<file path="src/rtl/if_pkg.sv">
// Shared definitions for the instruction-fetch prefetch stage.
//   if_state_e        : fetch control state (boot / fetch / flush)
//   RESET_PC_DEFAULT  : default reset vector (word address)
//   DEPTH_DEFAULT     : default prefetch depth and outstanding-request cap
//   CNT_W_DEFAULT     : counter width able to hold 0..DEPTH_DEFAULT
package if_pkg;

  typedef enum logic [1:0] {
    S_BOOT  = 2'd0,
    S_FETCH = 2'd1,
    S_FLUSH = 2'd2
  } if_state_e;

  localparam logic [31:0] RESET_PC_DEFAULT = 32'h0000_0400;
  localparam int unsigned DEPTH_DEFAULT    = 4;
  localparam int unsigned CNT_W_DEFAULT    = $clog2(DEPTH_DEFAULT + 1);

endpackage

</file>
<file path="src/rtl/if_fifo.sv">
// Synchronous FIFO holding {pc, instruction} pairs between fetch and ID.
//   clk, rst : clock, asynchronous active-high reset
//   push,din : write request and data (caller guarantees not full)
//   pop      : read request (caller guarantees not empty)
//   clear    : drop all entries; has priority over push/pop
//   dout     : head entry, read straight from the storage flops
//   count    : number of valid entries (0..DEPTH)
module if_fifo
  import if_pkg::*;
#(
  parameter int unsigned WIDTH = 63,
  parameter int unsigned DEPTH = DEPTH_DEFAULT,
  parameter int unsigned CNT_W = $clog2(DEPTH + 1)
) (
  input  logic             clk,
  input  logic             rst,
  input  logic             push,
  input  logic [WIDTH-1:0] din,
  input  logic             pop,
  input  logic             clear,
  output logic [WIDTH-1:0] dout,
  output logic [CNT_W-1:0] count
);

  localparam int unsigned PTR_W = $clog2(DEPTH);

  logic [WIDTH-1:0] mem_q [DEPTH];
  logic [WIDTH-1:0] mem_d [DEPTH];
  logic [PTR_W-1:0] wr_ptr_q, wr_ptr_d;
  logic [PTR_W-1:0] rd_ptr_q, rd_ptr_d;
  logic [CNT_W-1:0] count_q, count_d;

  always_comb begin
    mem_d    = mem_q;
    wr_ptr_d = wr_ptr_q;
    rd_ptr_d = rd_ptr_q;
    count_d  = count_q;
    if (clear) begin
      wr_ptr_d = '0;
      rd_ptr_d = '0;
      count_d  = '0;
    end else begin
      if (push) begin
        mem_d[wr_ptr_q] = din;
        wr_ptr_d        = wr_ptr_q + PTR_W'(1);
      end
      if (pop) begin
        rd_ptr_d = rd_ptr_q + PTR_W'(1);
      end
      case ({push, pop})
        2'b10:   count_d = count_q + CNT_W'(1);
        2'b01:   count_d = count_q - CNT_W'(1);
        default: count_d = count_q;
      endcase
    end
  end

  always_ff @(posedge clk or posedge rst) begin
    if (rst) begin
      for (int unsigned i = 0; i < DEPTH; i++) begin
        mem_q[i] <= '0;
      end
      wr_ptr_q <= '0;
      rd_ptr_q <= '0;
      count_q  <= '0;
    end else begin
      mem_q    <= mem_d;
      wr_ptr_q <= wr_ptr_d;
      rd_ptr_q <= rd_ptr_d;
      count_q  <= count_d;
    end
  end

  assign dout  = mem_q[rd_ptr_q];
  assign count = count_q;

endmodule

</file>
<file path="src/rtl/if_prefetch_stage.sv">
// Instruction-fetch stage: PC generator, in-order variable-latency imem
// request/response interface and a DEPTH-entry prefetch FIFO toward ID.
//   i_clock, i_reset               : clock, asynchronous active-high reset
//   i_select, i_branch_address     : redirect strobe and target from EX
//   o_imem_valid, o_imem_addr      : memory request (held while !i_imem_ready)
//   i_imem_ready                   : memory accepts request
//   i_imem_rvalid, i_imem_rdata    : in-order memory response
//   o_valid, o_address, o_instruccion, i_ready : ID handshake
module if_prefetch_stage
  import if_pkg::*;
#(
  parameter int unsigned       ADDR_W   = 31,
  parameter int unsigned       DATA_W   = 32,
  parameter int unsigned       DEPTH    = DEPTH_DEFAULT,
  parameter logic [ADDR_W-1:0] RESET_PC = ADDR_W'(RESET_PC_DEFAULT)
) (
  input  logic              i_clock,
  input  logic              i_reset,
  input  logic              i_select,
  input  logic [ADDR_W-1:0] i_branch_address,
  output logic              o_imem_valid,
  output logic [ADDR_W-1:0] o_imem_addr,
  input  logic              i_imem_ready,
  input  logic              i_imem_rvalid,
  input  logic [DATA_W-1:0] i_imem_rdata,
  output logic              o_valid,
  output logic [ADDR_W-1:0] o_address,
  output logic [DATA_W-1:0] o_instruccion,
  input  logic              i_ready
);

  localparam int unsigned      CNT_W     = $clog2(DEPTH + 1);
  localparam logic [CNT_W:0]   DEPTH_CNT = (CNT_W + 1)'(DEPTH);

  if_state_e         state_q, state_d;
  logic [ADDR_W-1:0] pc_q, pc_d;
  logic [ADDR_W-1:0] resp_pc_q, resp_pc_d;
  logic [CNT_W-1:0]  outstanding_q, outstanding_d;
  logic [CNT_W-1:0]  discard_q, discard_d;

  logic                     sel;
  logic                     rvalid;
  logic                     credit;
  logic                     issue;
  logic                     push;
  logic                     pop;
  logic [CNT_W-1:0]         fifo_count;
  logic [ADDR_W+DATA_W-1:0] fifo_head;

  // Redirects are ignored during boot; responses with nothing outstanding are
  // leftovers from before a reset and are ignored as well.
  assign sel    = i_select && (state_q != S_BOOT);
  assign rvalid = i_imem_rvalid && (outstanding_q != '0);

  // Credit counts discarded-but-outstanding responses too, so every kept
  // response always finds a free FIFO slot.
  assign credit = ({1'b0, fifo_count} + {1'b0, outstanding_q}) < DEPTH_CNT;
  assign issue  = o_imem_valid && i_imem_ready;
  assign push   = rvalid && (discard_q == '0) && !sel;
  assign pop    = o_valid && i_ready;

  assign o_valid     = (fifo_count != '0) && !i_select;
  assign o_imem_addr = pc_q;

  // State register
  always_ff @(posedge i_clock or posedge i_reset) begin
    if (i_reset) begin
      state_q       <= S_BOOT;
      pc_q          <= RESET_PC;
      resp_pc_q     <= RESET_PC;
      outstanding_q <= '0;
      discard_q     <= '0;
    end else begin
      state_q       <= state_d;
      pc_q          <= pc_d;
      resp_pc_q     <= resp_pc_d;
      outstanding_q <= outstanding_d;
      discard_q     <= discard_d;
    end
  end

  // Datapath next values
  always_comb begin
    pc_d          = pc_q;
    resp_pc_d     = resp_pc_q;
    outstanding_d = outstanding_q;
    discard_d     = discard_q;

    if (sel) begin
      pc_d = i_branch_address;
    end else if (issue) begin
      pc_d = pc_q + ADDR_W'(1);
    end

    case ({issue, rvalid})
      2'b10:   outstanding_d = outstanding_q + CNT_W'(1);
      2'b01:   outstanding_d = outstanding_q - CNT_W'(1);
      default: outstanding_d = outstanding_q;
    endcase

    // Everything still in flight after this cycle belongs to the old path.
    if (sel) begin
      discard_d = outstanding_q - CNT_W'(rvalid);
    end else if (rvalid && (discard_q != '0)) begin
      discard_d = discard_q - CNT_W'(1);
    end

    if (sel) begin
      resp_pc_d = i_branch_address;
    end else if (push) begin
      resp_pc_d = resp_pc_q + ADDR_W'(1);
    end
  end

  // Next-state logic
  always_comb begin
    state_d = state_q;
    case (state_q)
      S_BOOT: state_d = S_FETCH;
      S_FETCH, S_FLUSH: begin
        if (sel) begin
          state_d = (discard_d != '0) ? S_FLUSH : S_FETCH;
        end else if ((state_q == S_FLUSH) && (discard_d == '0)) begin
          state_d = S_FETCH;
        end
      end
      default: state_d = S_BOOT;
    endcase
  end

  // Output logic
  always_comb begin
    o_imem_valid = (state_q != S_BOOT) && !i_select && credit;
  end

  if_fifo #(
    .WIDTH (ADDR_W + DATA_W),
    .DEPTH (DEPTH),
    .CNT_W (CNT_W)
  ) u_fifo (
    .clk   (i_clock),
    .rst   (i_reset),
    .push  (push),
    .din   ({resp_pc_q, i_imem_rdata}),
    .pop   (pop),
    .clear (sel),
    .dout  (fifo_head),
    .count (fifo_count)
  );

  assign o_address     = fifo_head[ADDR_W+DATA_W-1:DATA_W];
  assign o_instruccion = fifo_head[DATA_W-1:0];

endmodule
</file>
<file path="config.mk">
export PLATFORM = ihp-sg13g2
export DESIGN_NAME = if_prefetch_stage
export DESIGN_NICKNAME = d
export VERILOG_FILES = /design/src/rtl/if_pkg.sv /design/src/rtl/if_fifo.sv /design/src/rtl/if_prefetch_stage.sv
export SDC_FILE = /design/constraint.sdc
export NUM_CORES = 1
export LEC_CHECK = 0
export ABC_AREA = 1
export BUFFER_PORTS_ARGS = -buffer_cell sg13g2_buf_2
export CAP_MARGIN = 0
export CORE_MARGIN = 20
export CORE_UTILIZATION = 50
export DETAILED_ROUTE_END_ITERATION = 16
export MAX_ROUTING_LAYER = Metal4
export PLACE_DENSITY = 0.72
export REMOVE_ABC_BUFFERS = 1
export SKIP_CTS_REPAIR_TIMING = 1
export SLEW_MARGIN = 10
export SYNTH_ARGS = -nofsm -noshare
export SYNTH_HDL_FRONTEND = slang
export SYNTH_SLANG_ARGS = --single-unit
</file>
<file path="constraint.sdc">
create_clock -name i_clock -period 9.1 [get_ports i_clock]
set_clock_uncertainty 0.05 [all_clocks]
set_input_delay 1.82 -clock i_clock [delete_from_list [all_inputs] [get_ports i_clock]]
set_output_delay 1.82 -clock i_clock [all_outputs]
set_load 0.01 [all_outputs]
</file>
==> results of run 1 <==
## synthesized netlist by cell type, drive strengths merged (2+ instances only)
library cell / count
a22oi: 114
xnor2: 8
a21oi: 196
nand3: 44
nor3: 26
nor2b: 10
a221oi: 2
o21ai: 279
a21o: 5
nor2: 45
inv: 141
buf: 125
dfrbpq: 329
nand2b: 5
nand4: 9
nand2: 463
## tightest hold or removal path, cell delays in order, from the launching register on
cell             delay [ns]
sg13g2_dfrbpq_1        0.17
sg13g2_nand2_1         0.04
sg13g2_o21ai_1         0.04
## cell type report
class | instances | area (µm²)
sequential | 329 | 16100
multi-input combinational | 1210 | 10500
clock buffer | 58 | 2430
timing repair buffer | 391 | 3140
inverter | 141 | 771
fill | 2916 | 22700
clock inverter | 1 | 5.44
## per-stage QoR
step / total power (W) / area, µm² / utilization [%] / cells
after floorplan: 0.00357 / 27400 / - / 1680
after global placement: 0.00405 / 30500 / 54.8 / 2071
after detailed placement: 0.00410 / 30500 / 54.8 / 2071
after CTS: 0.00538 / 32900 / 59.2 / 2130
after global routing: 0.00562 / 32900 / 59.2 / 2130
final: 0.00535 / 32900 / 59.2 / 2130
## worst max-delay path by stage
stage             start      endpoint  slack [ns]  cells after the start
6_report       i_select  o_imem_valid        4.87                      5
5_1_grt        i_select  o_imem_valid        4.84                      5
2_1_floorplan   i_reset  discard_q[0]        1.48                      1
4_1_cts        i_select  o_imem_valid        4.89                      5
3_3_place_gp   i_select  o_imem_valid        4.88                      5
3_5_place_dp   i_select  o_imem_valid        4.89                      5
## power breakdown
part / total [W] / switching (W) / internal [W]
clock: 0.00128 / 0.000428 / 0.000851
combinational: 0.00132 / 0.000833 / 0.000485
sequential: 0.00276 / 0.000176 / 0.00258
## flip-flops by register name, summed over array words and instances (netlist names)
signal / count
discard_q: 3
o_imem_addr: 31
outstanding_q: 3
resp_pc_q: 31
state_q: 2
u_fifo.count: 3
u_fifo.mem_q: 252
u_fifo.rd_ptr_q: 2
u_fifo.wr_ptr_q: 2
## cell usage in the layout (no fill, tap or decap), types with 2 or more instances in the layout
cell type,synthesis,final
sg13g2_nand2_1,459,459
sg13g2_o21ai_1,279,279
sg13g2_a21oi_1,195,195
sg13g2_nor2b_1,10,10
sg13g2_inv_1,139,140
sg13g2_dfrbpq_1,329,329
sg13g2_buf_2,0,164
sg13g2_nand2_2,4,4
sg13g2_nand2b_1,4,4
sg13g2_buf_1,123,227
sg13g2_nor3_1,14,14
sg13g2_xnor2_1,8,8
sg13g2_nor3_2,12,12
sg13g2_buf_16,0,49
sg13g2_buf_8,1,9
sg13g2_nand3_1,44,44
sg13g2_a21o_1,5,5
sg13g2_a221oi_1,2,2
sg13g2_inv_2,2,2
sg13g2_a22oi_1,114,114
sg13g2_nand4_1,9,9
sg13g2_nor2_1,44,44
## per-layer routing
metal	vias to the layer above	global-route usage, %	share of wire, %
Metal1	6997	-	-
Metal2	6367	23.6	51
Metal3	299	15.9	46
Metal4	0	0.145	2.9
Metal5	-	-	0
## cell families (layout without fill, tap and decap cells)
family,after synthesis,after routing
xor gates and xnor gates,8,8
DFF,329,329
buffers and inverters,266,591
and+or+nand+nor,606,606
AOI/OAI and AO/OA,596,596
==> results.md, run 1 <==
- Result of the run: finished, final reports clean
- Clock Tree Buf Depth: 3
- Horizontal die dimension: 278 µm
- Remaining antenna violation count after routing: 0
- Metal3 wire length: around 27 mm
- Biggest cell delay along the critical path: 0.19 ns
- Clock slew at reported path FFs: ~0.03 ns
- Sequential fraction of the synthesis area: about 57%
- Setup ws final: ~4.9 ns
- Number of max-slew violations in the final report: 0
- Hold Fails Final Rpt: 0
- Number of buffers inserted by port buffering: ~160
- Total CTS buffers: between 50 and 60
- Routed wire length per instance: around 27 µm
- Maximum number of pins on one net before global-route repair: 9
- Xor/xnor cell area share of the yosys netlist: less than 1%
- Remaining Overflow, GRT: 0
- Dominant combinational cell family by area after synthesis: compound AO/OA/AOI/OAI gates
- Area growth from synthesis to final layout: 16.4%
- Total number of vias: 13700
- Row count: between 60 and 70
- Dominant register cell in the synthesized netlist: sg13g2_dfrbpq_1
- Classification of the worst-slack hold path: reg2reg
- Number of maximum-capacitance constraint violations: 0
- Post-Route Hold Slack: ~0.24 ns
- Metal2 WL: a little under 30 mm
- Share of post-route cells with drive strength above 1: a little under an eighth
- Worst voltage drop across the vdd grid: approximately 3.8 mV
- Vias in the first global route: 14000
- Path depth of the worst reg2reg path: 16
- Maximum clock frequency: between 200 and 250 MHz
- Avg Synthesized Cell Area: between 15 and 20 µm²
- Setup repair after global routing missed its margin: no
- Starting density of the core: about half
- Crit path buffers/inverters: 3
- Destination of the worst hold path: u_fifo.mem_q[242]
- Setup slack on the worst flop-to-flop path: roughly 5.7 ns
- Final cycle utilization of the critical path: approximately 46%
- Most used cell along the critical path: sg13g2_buf_2
- Via/cell ratio: around 6.4
- Start point of the worst min-delay path: u_fifo.mem_q[242]
- Mux cell area share after synthesis: 0%
- Synthesized netlist cell count: between 1500 and 2000
- DP Wirelength: ~44 mm
- Area of the die: between 70000 and 80000 µm²
- Launch instance of the worst register-to-register path: o_imem_addr[0]
- Clock insertion delay at the later pin of the skew report: between 0.3 and 0.4 ns
- Ant. Diodes: 0
- Total standard cell area after synthesis: between 20000 and 30000 µm²
- Dominant delay contributor by cell family on the critical path: simple AND/OR/NAND/NOR gates
- Number of tap instances: 0
- Synthesized-area fraction occupied by ao, oa, aoi and oai cells: 19.9%
- Dominant cell type by area after synthesis: sg13g2_dfrbpq_1
- Unique cell type count in the Yosys netlist: 28
- First-pass GRT wire length: just over 90 mm
- Die height: approximately 280 µm
- Minimum setup slack after placement: approximately 5 ns
- Master of the slowest instance on the critical path: sg13g2_nor4_1
- Worst slew slack as a fraction of its limit: between 70% and 80%
- CTS tree: done
- Actual transition at the worst max-transition pin: ~0.53 ns
- Remaining design rule violation count: 0
- Fraction of synthesized cell area taken by the top area cell type: between 50% and 60%
- CTS H-tree lvls: 3
- Global Route Usage Sum: a little over an eighth
- Worst Path Required: ~7.2 ns
- Startpoint type of the worst setup path: primary input
- Placeable core area: ~56000 µm²
- Lkg Pwr: ~1600 nW
- Number of max-fanout violations in the final report: 0
- Amount of wire on Metal4 after detailed routing: ~1.7 mm
- Yosys Warn Count: 1
- Capturing element type of the critical path: primary output
- Final-stage net count: around 2200
- Simple-gate share of the synthesized area: roughly 17%
- Post-detailed-routing wire length: just under 60 mm
- Root buffer cell: sg13g2_buf_8
- Worst EP arrival: 2.36 ns
- Worst setup path class: in2out
- Hold path cells: 2
- Register bit total from synthesis: between 300 and 400
- Summed negative setup slack over all endpoints: 0 ns
- Critical Path Fanout Max: 3
- Total power density per cell area: between 150 and 200 nW/µm²
- Total setup violations reported at the end of the flow: 0
- Reg-to-reg endpoint: o_imem_addr[29]
- Clk sink count: about 330
- I/O pin cnt: 165
- Initial DRT Pass Iterations: 5
- Chain of cells forming the critical path: buf_2 > inv_1 > nand3_1 > nor4_1 > buf_2
- Routability cong.: 0.671
- Top area cells in the synthesized netlist: sg13g2_dfrbpq_1 (57%), sg13g2_nand2_1 (12%), sg13g2_o21ai_1 (8.9%), sg13g2_a21oi_1 (6.3%), sg13g2_a22oi_1 (4.4%)
- Post-route minimum period: 4.23 ns
- Number of antenna violations at the first check in global routing: 0
- Number of DRC violations after detailed-routing iteration 0: between 700 and 800
Note: power is estimated with default switching activity, not from simulation.
==> run 2: changes to the inputs <==
--- a/config.mk
+++ b/config.mk
@@ -12,7 +12,7 @@
 export CORE_UTILIZATION = 50
 export DETAILED_ROUTE_END_ITERATION = 16
 export MAX_ROUTING_LAYER = Metal4
-export PLACE_DENSITY = 0.72
+export PLACE_DENSITY = 0.75
 export REMOVE_ABC_BUFFERS = 1
 export SKIP_CTS_REPAIR_TIMING = 1
 export SLEW_MARGIN = 10
==> constraint.sdc (replaced) <==
create_clock -name i_clock -period 3.5 [get_ports i_clock]
set_clock_uncertainty 0.05 [all_clocks]
set_input_delay 0.7 -clock i_clock [delete_from_list [all_inputs] [get_ports i_clock]]
set_output_delay 0.7 -clock i_clock [all_outputs]
set_load 0.01 [all_outputs]
==> run 2 against run 1 <==
Effect of this change:
- register-to-register slack worse by 5.3 ns
- routed wire length up 2.3%
- critical path type is now reg2reg
- sequential cell count unchanged
- highest routed layer unchanged
- critical path depth up 11
- setup slack worse by 4.4 ns
- sequential power rose to 2.6 times the previous value
- count of clock-buffer cells in the layout unchanged
- combinational power rose to 2.6 times the previous value
- clock power rose to 2.6 times the previous value
- total power rose to 2.6 times the previous value
==> results.md, run 2 (synthesis results as in run 1) <==
- Result of the run: finished, final reports clean (unchanged)
- Starting density of the core: 50.8% (unchanged)
- Number of tap instances: 0 (unchanged)
- Setup repair after global routing missed its margin: no (unchanged)
- Die height: 278 µm (unchanged)
- Post-route minimum period: about 3.1 ns
- Internal power: 0.0102 W (was 0.00392 W)
- Most common library cell in the layout ignoring fill and taps: sg13g2_nand2_1 (unchanged)
- Via/cell ratio: 6.49 (was 6.41)
- Hold path cells: 2 (unchanged)
- Most used cell along the critical path: sg13g2_nor3_2 (was sg13g2_buf_2)
- Clk sink count: 329 (unchanged)
- Worst Path Required: 3.64 ns (was 7.23 ns)
- Setup ws final: 0.442 ns (was 4.87 ns)
- Area growth from synthesis to final layout: 16.9% (was 16.4%)
- Startpoint type of the worst setup path: flop (was primary input)
- Total power density per cell area: 422 nW/µm² (was 163 nW/µm²)
- Crit path buffers/inverters: 0 (was 3)
- Maximum number of pins on one net before global-route repair: 9 (unchanged)
- Metal3 wire length: 26.6 mm (about the same)
- Fin area: 33100 µm² (was 32900 µm²)
- Number of DRC violations after detailed-routing iteration 0: 758 (was 711)
- DP Wirelength: 45.8 mm (was 44.5 mm)
- Critical Path Fanout Max: 6 (was 3)
- Dominant delay contributor by cell family on the critical path: simple AND/OR/NAND/NOR gates (unchanged)
- CTS tree: done (unchanged)
- Placeable core area: 55700 µm² (unchanged)
- Initial DRT Pass Iterations: 4 (was 5)
- Clock insertion delay at the later pin of the skew report: 0.32 ns (about the same)
- Reg-to-reg endpoint: o_imem_addr[29] (unchanged)
- Pwr Total: 0.0140 W (was 0.00535 W)
- Number of antenna violations at the first check in global routing: 0 (unchanged)
- Worst EP arrival: 3.20 ns (was 2.36 ns)
- Minimum setup slack after placement: 0.506 ns (was 4.89 ns)
- Ant. Diodes: 0 (unchanged)
- Lkg Pwr: 1610 nW (was 1620 nW)
- Number of max-fanout violations in the final report: 0 (unchanged)
- Number of maximum-capacitance constraint violations: 0 (unchanged)
- Area after detailed placement: 30600 µm² (was 30500 µm²)
- Biggest cell delay along the critical path: 0.30 ns (was 0.19 ns)
- Clock Tree Buf Depth: 3 (unchanged)
- Path depth of the worst reg2reg path: 16 (unchanged)
- Post-detailed-routing wire length: 59.0 mm (was 57.7 mm)
- CTS H-tree lvls: 3 (unchanged)
- Routed wire length per instance: 27.5 µm (was 27.1 µm)
- Master of the slowest instance on the critical path: sg13g2_nand4_1 (was sg13g2_nor4_1)
- Capturing element type of the critical path: flop (was primary output)
- Final cycle utilization of the critical path: 87.4%
- Maximum clock frequency: approximately 330 MHz
- Number of buffers inserted by port buffering: 164 (unchanged)
- Remaining design rule violation count: 0 (unchanged)
- Number of max-slew violations in the final report: 0 (unchanged)
- Max FFs per register: 252 (unchanged)
- Worst slew slack as a fraction of its limit: 84.5% (was 78.9%)
- Clock power share: 23.8% (was 23.9%)
- Part of the power in registers: 51.3% (was 51.5%)
- Commonest cells after routing, fill and taps aside: sg13g2_nand2_1 (459), sg13g2_dfrbpq_1 (329), sg13g2_o21ai_1 (279), sg13g2_buf_1 (229), sg13g2_a21oi_1 (195) (was sg13g2_nand2_1 (459), sg13g2_dfrbpq_1 (329), sg13g2_o21ai_1 (279), sg13g2_buf_1 (227), sg13g2_a21oi_1 (195))
- Total setup violations reported at the end of the flow: 0 (unchanged)
- Amount of wire on Metal4 after detailed routing: 2.61 mm (was 1.66 mm)
- Power spent charging and discharging nets: 0.00377 W (was 0.00144 W)
- Summed negative setup slack over all endpoints: 0 ns (unchanged)
- Part of the power in combinational logic: 24.9% (was 24.6%)
- Total CTS buffers: 51 (unchanged)
- Horizontal die dimension: 278 µm (unchanged)
- I/O pin cnt: 165 (unchanged)
- Routability cong.: 0.672 (was 0.671)
- Hold Fails Final Rpt: 0 (unchanged)
- Destination of the worst hold path: u_fifo.mem_q[237] (was u_fifo.mem_q[242])
- First-pass GRT wire length: 93.3 mm (was 91.9 mm)
- Post-route insts no fill: 2144 (was 2130)
- Total number of vias: 13900 (was 13700)
- Top register by number of flip-flops: u_fifo.mem_q (unchanged)
- Root buffer cell: sg13g2_buf_8 (unchanged)
- Remaining Overflow, GRT: 0 (unchanged)
- Final-stage net count: 2207 (was 2193)
- Worst voltage drop across the vdd grid: 6.49 mV (was 3.78 mV)
- Start point of the worst min-delay path: u_fifo.mem_q[237] (was u_fifo.mem_q[242])
- Classification of the worst-slack hold path: reg2reg (unchanged)
- Metal2 WL: 29.8 mm (was 29.5 mm)
- Worst setup path class: reg2reg (was in2out)
- Launch instance of the worst register-to-register path: o_imem_addr[0] (unchanged)
- Clock slew at reported path FFs: 0.03 ns (about the same)
- Actual transition at the worst max-transition pin: 0.390 ns (was 0.529 ns)
- Vias in the first global route: 14200 (was 14000)
- Dpl cells: 2085 (was 2071)
- Area of the die: 77200 µm² (unchanged)
- Row count: 62 (unchanged)
- Switching portion of total power: 27.0% (was 26.8%)
- Remaining antenna violation count after routing: 0 (unchanged)
- Setup slack on the worst flop-to-flop path: 0.44 ns (was 5.72 ns)
- Chain of cells forming the critical path: nand2_2 > nor3_2 > nand4_1 > nor3_2 > nand4_1 > nor3_2 > nand4_1 > nor3_2 > nand4_1 > nor3_2 > nand3_1 > nor2_2 > nand2b_2 > nand2_2 > nand3_1 > a22oi_1 (was buf_2 > inv_1 > nand3_1 > nor4_1 > buf_2)
- Share of post-route cells with drive strength above 1: 11.9% (was 11.4%)
- Global Route Usage Sum: 13.7% (was 13.4%)
run 2: changes by cell type in the layout (fill, tap and decap cells not counted):
cell and delta:
sg13g2_buf_4 +2, sg13g2_buf_1 +2, sg13g2_buf_2 +10
run 2: through the flow:
step | util (%) | hold slack (ns)
after floorplan | - | 0.218
final | 59.4 | 0.237
after detailed placement | 55.0 | 0.231
after global placement | 55.0 | 0.227
after global routing | 59.4 | 0.249
after CTS | 59.4 | 0.239
run 2: worst max path at each step:
stage | from | endpoint | slack [ns] | depth (start not counted)
2_1_floorplan | i_reset | discard_q[0] | -3.00 | 1
3_3_place_gp | o_imem_addr[0] | o_imem_addr[29] | 0.66 | 16
3_5_place_dp | o_imem_addr[0] | o_imem_addr[29] | 0.51 | 16
4_1_cts | o_imem_addr[0] | o_imem_addr[29] | 0.48 | 16
5_1_grt | o_imem_addr[0] | o_imem_addr[29] | 0.13 | 16
6_report | o_imem_addr[0] | o_imem_addr[29] | 0.44 | 16
run 2: cell type report:
type / count / area (µm²)
flip-flops and latches: 329 / 16100
clock buffers: 58 / 2430
repair buffers: 405 / 3270
clock inverters: 1 / 5.44
multi-input cells: 1210 / 10500
fillers: 2914 / 22600
inverters: 141 / 771
run 2: routing by layer:
metal | vias up | global-route usage, % | share of wire [%]
Metal1 | 7013 | - | -
Metal2 | 6530 | 24.4 | 51
Metal3 | 376 | 15.9 | 45
Metal4 | 0 | 0.296 | 4.4
Metal5 | - | - | 0
run 2: worst reg2reg max path, delay by kind of cell (launching register included):
kind	cells	stage delay, ns
AND/OR/NAND/NOR	15	2.58
flip-flops	1	0.23
AO/OA/AOI/OAI	1	0.08
run 2: power groups by stage:
| stage | Clock (W) | Combinational (W) | Sequential, W |
|---|---|---|---|
| after floorplan | 0 | 0.00199 | 0.00728 |
| after global placement | 0 | 0.00338 | 0.00716 |
| final | 0.00332 | 0.00347 | 0.00716 |
| after detailed placement | 0 | 0.00348 | 0.00719 |
| after global routing | 0.00347 | 0.00391 | 0.00724 |
| after CTS | 0.00334 | 0.00351 | 0.00716 |
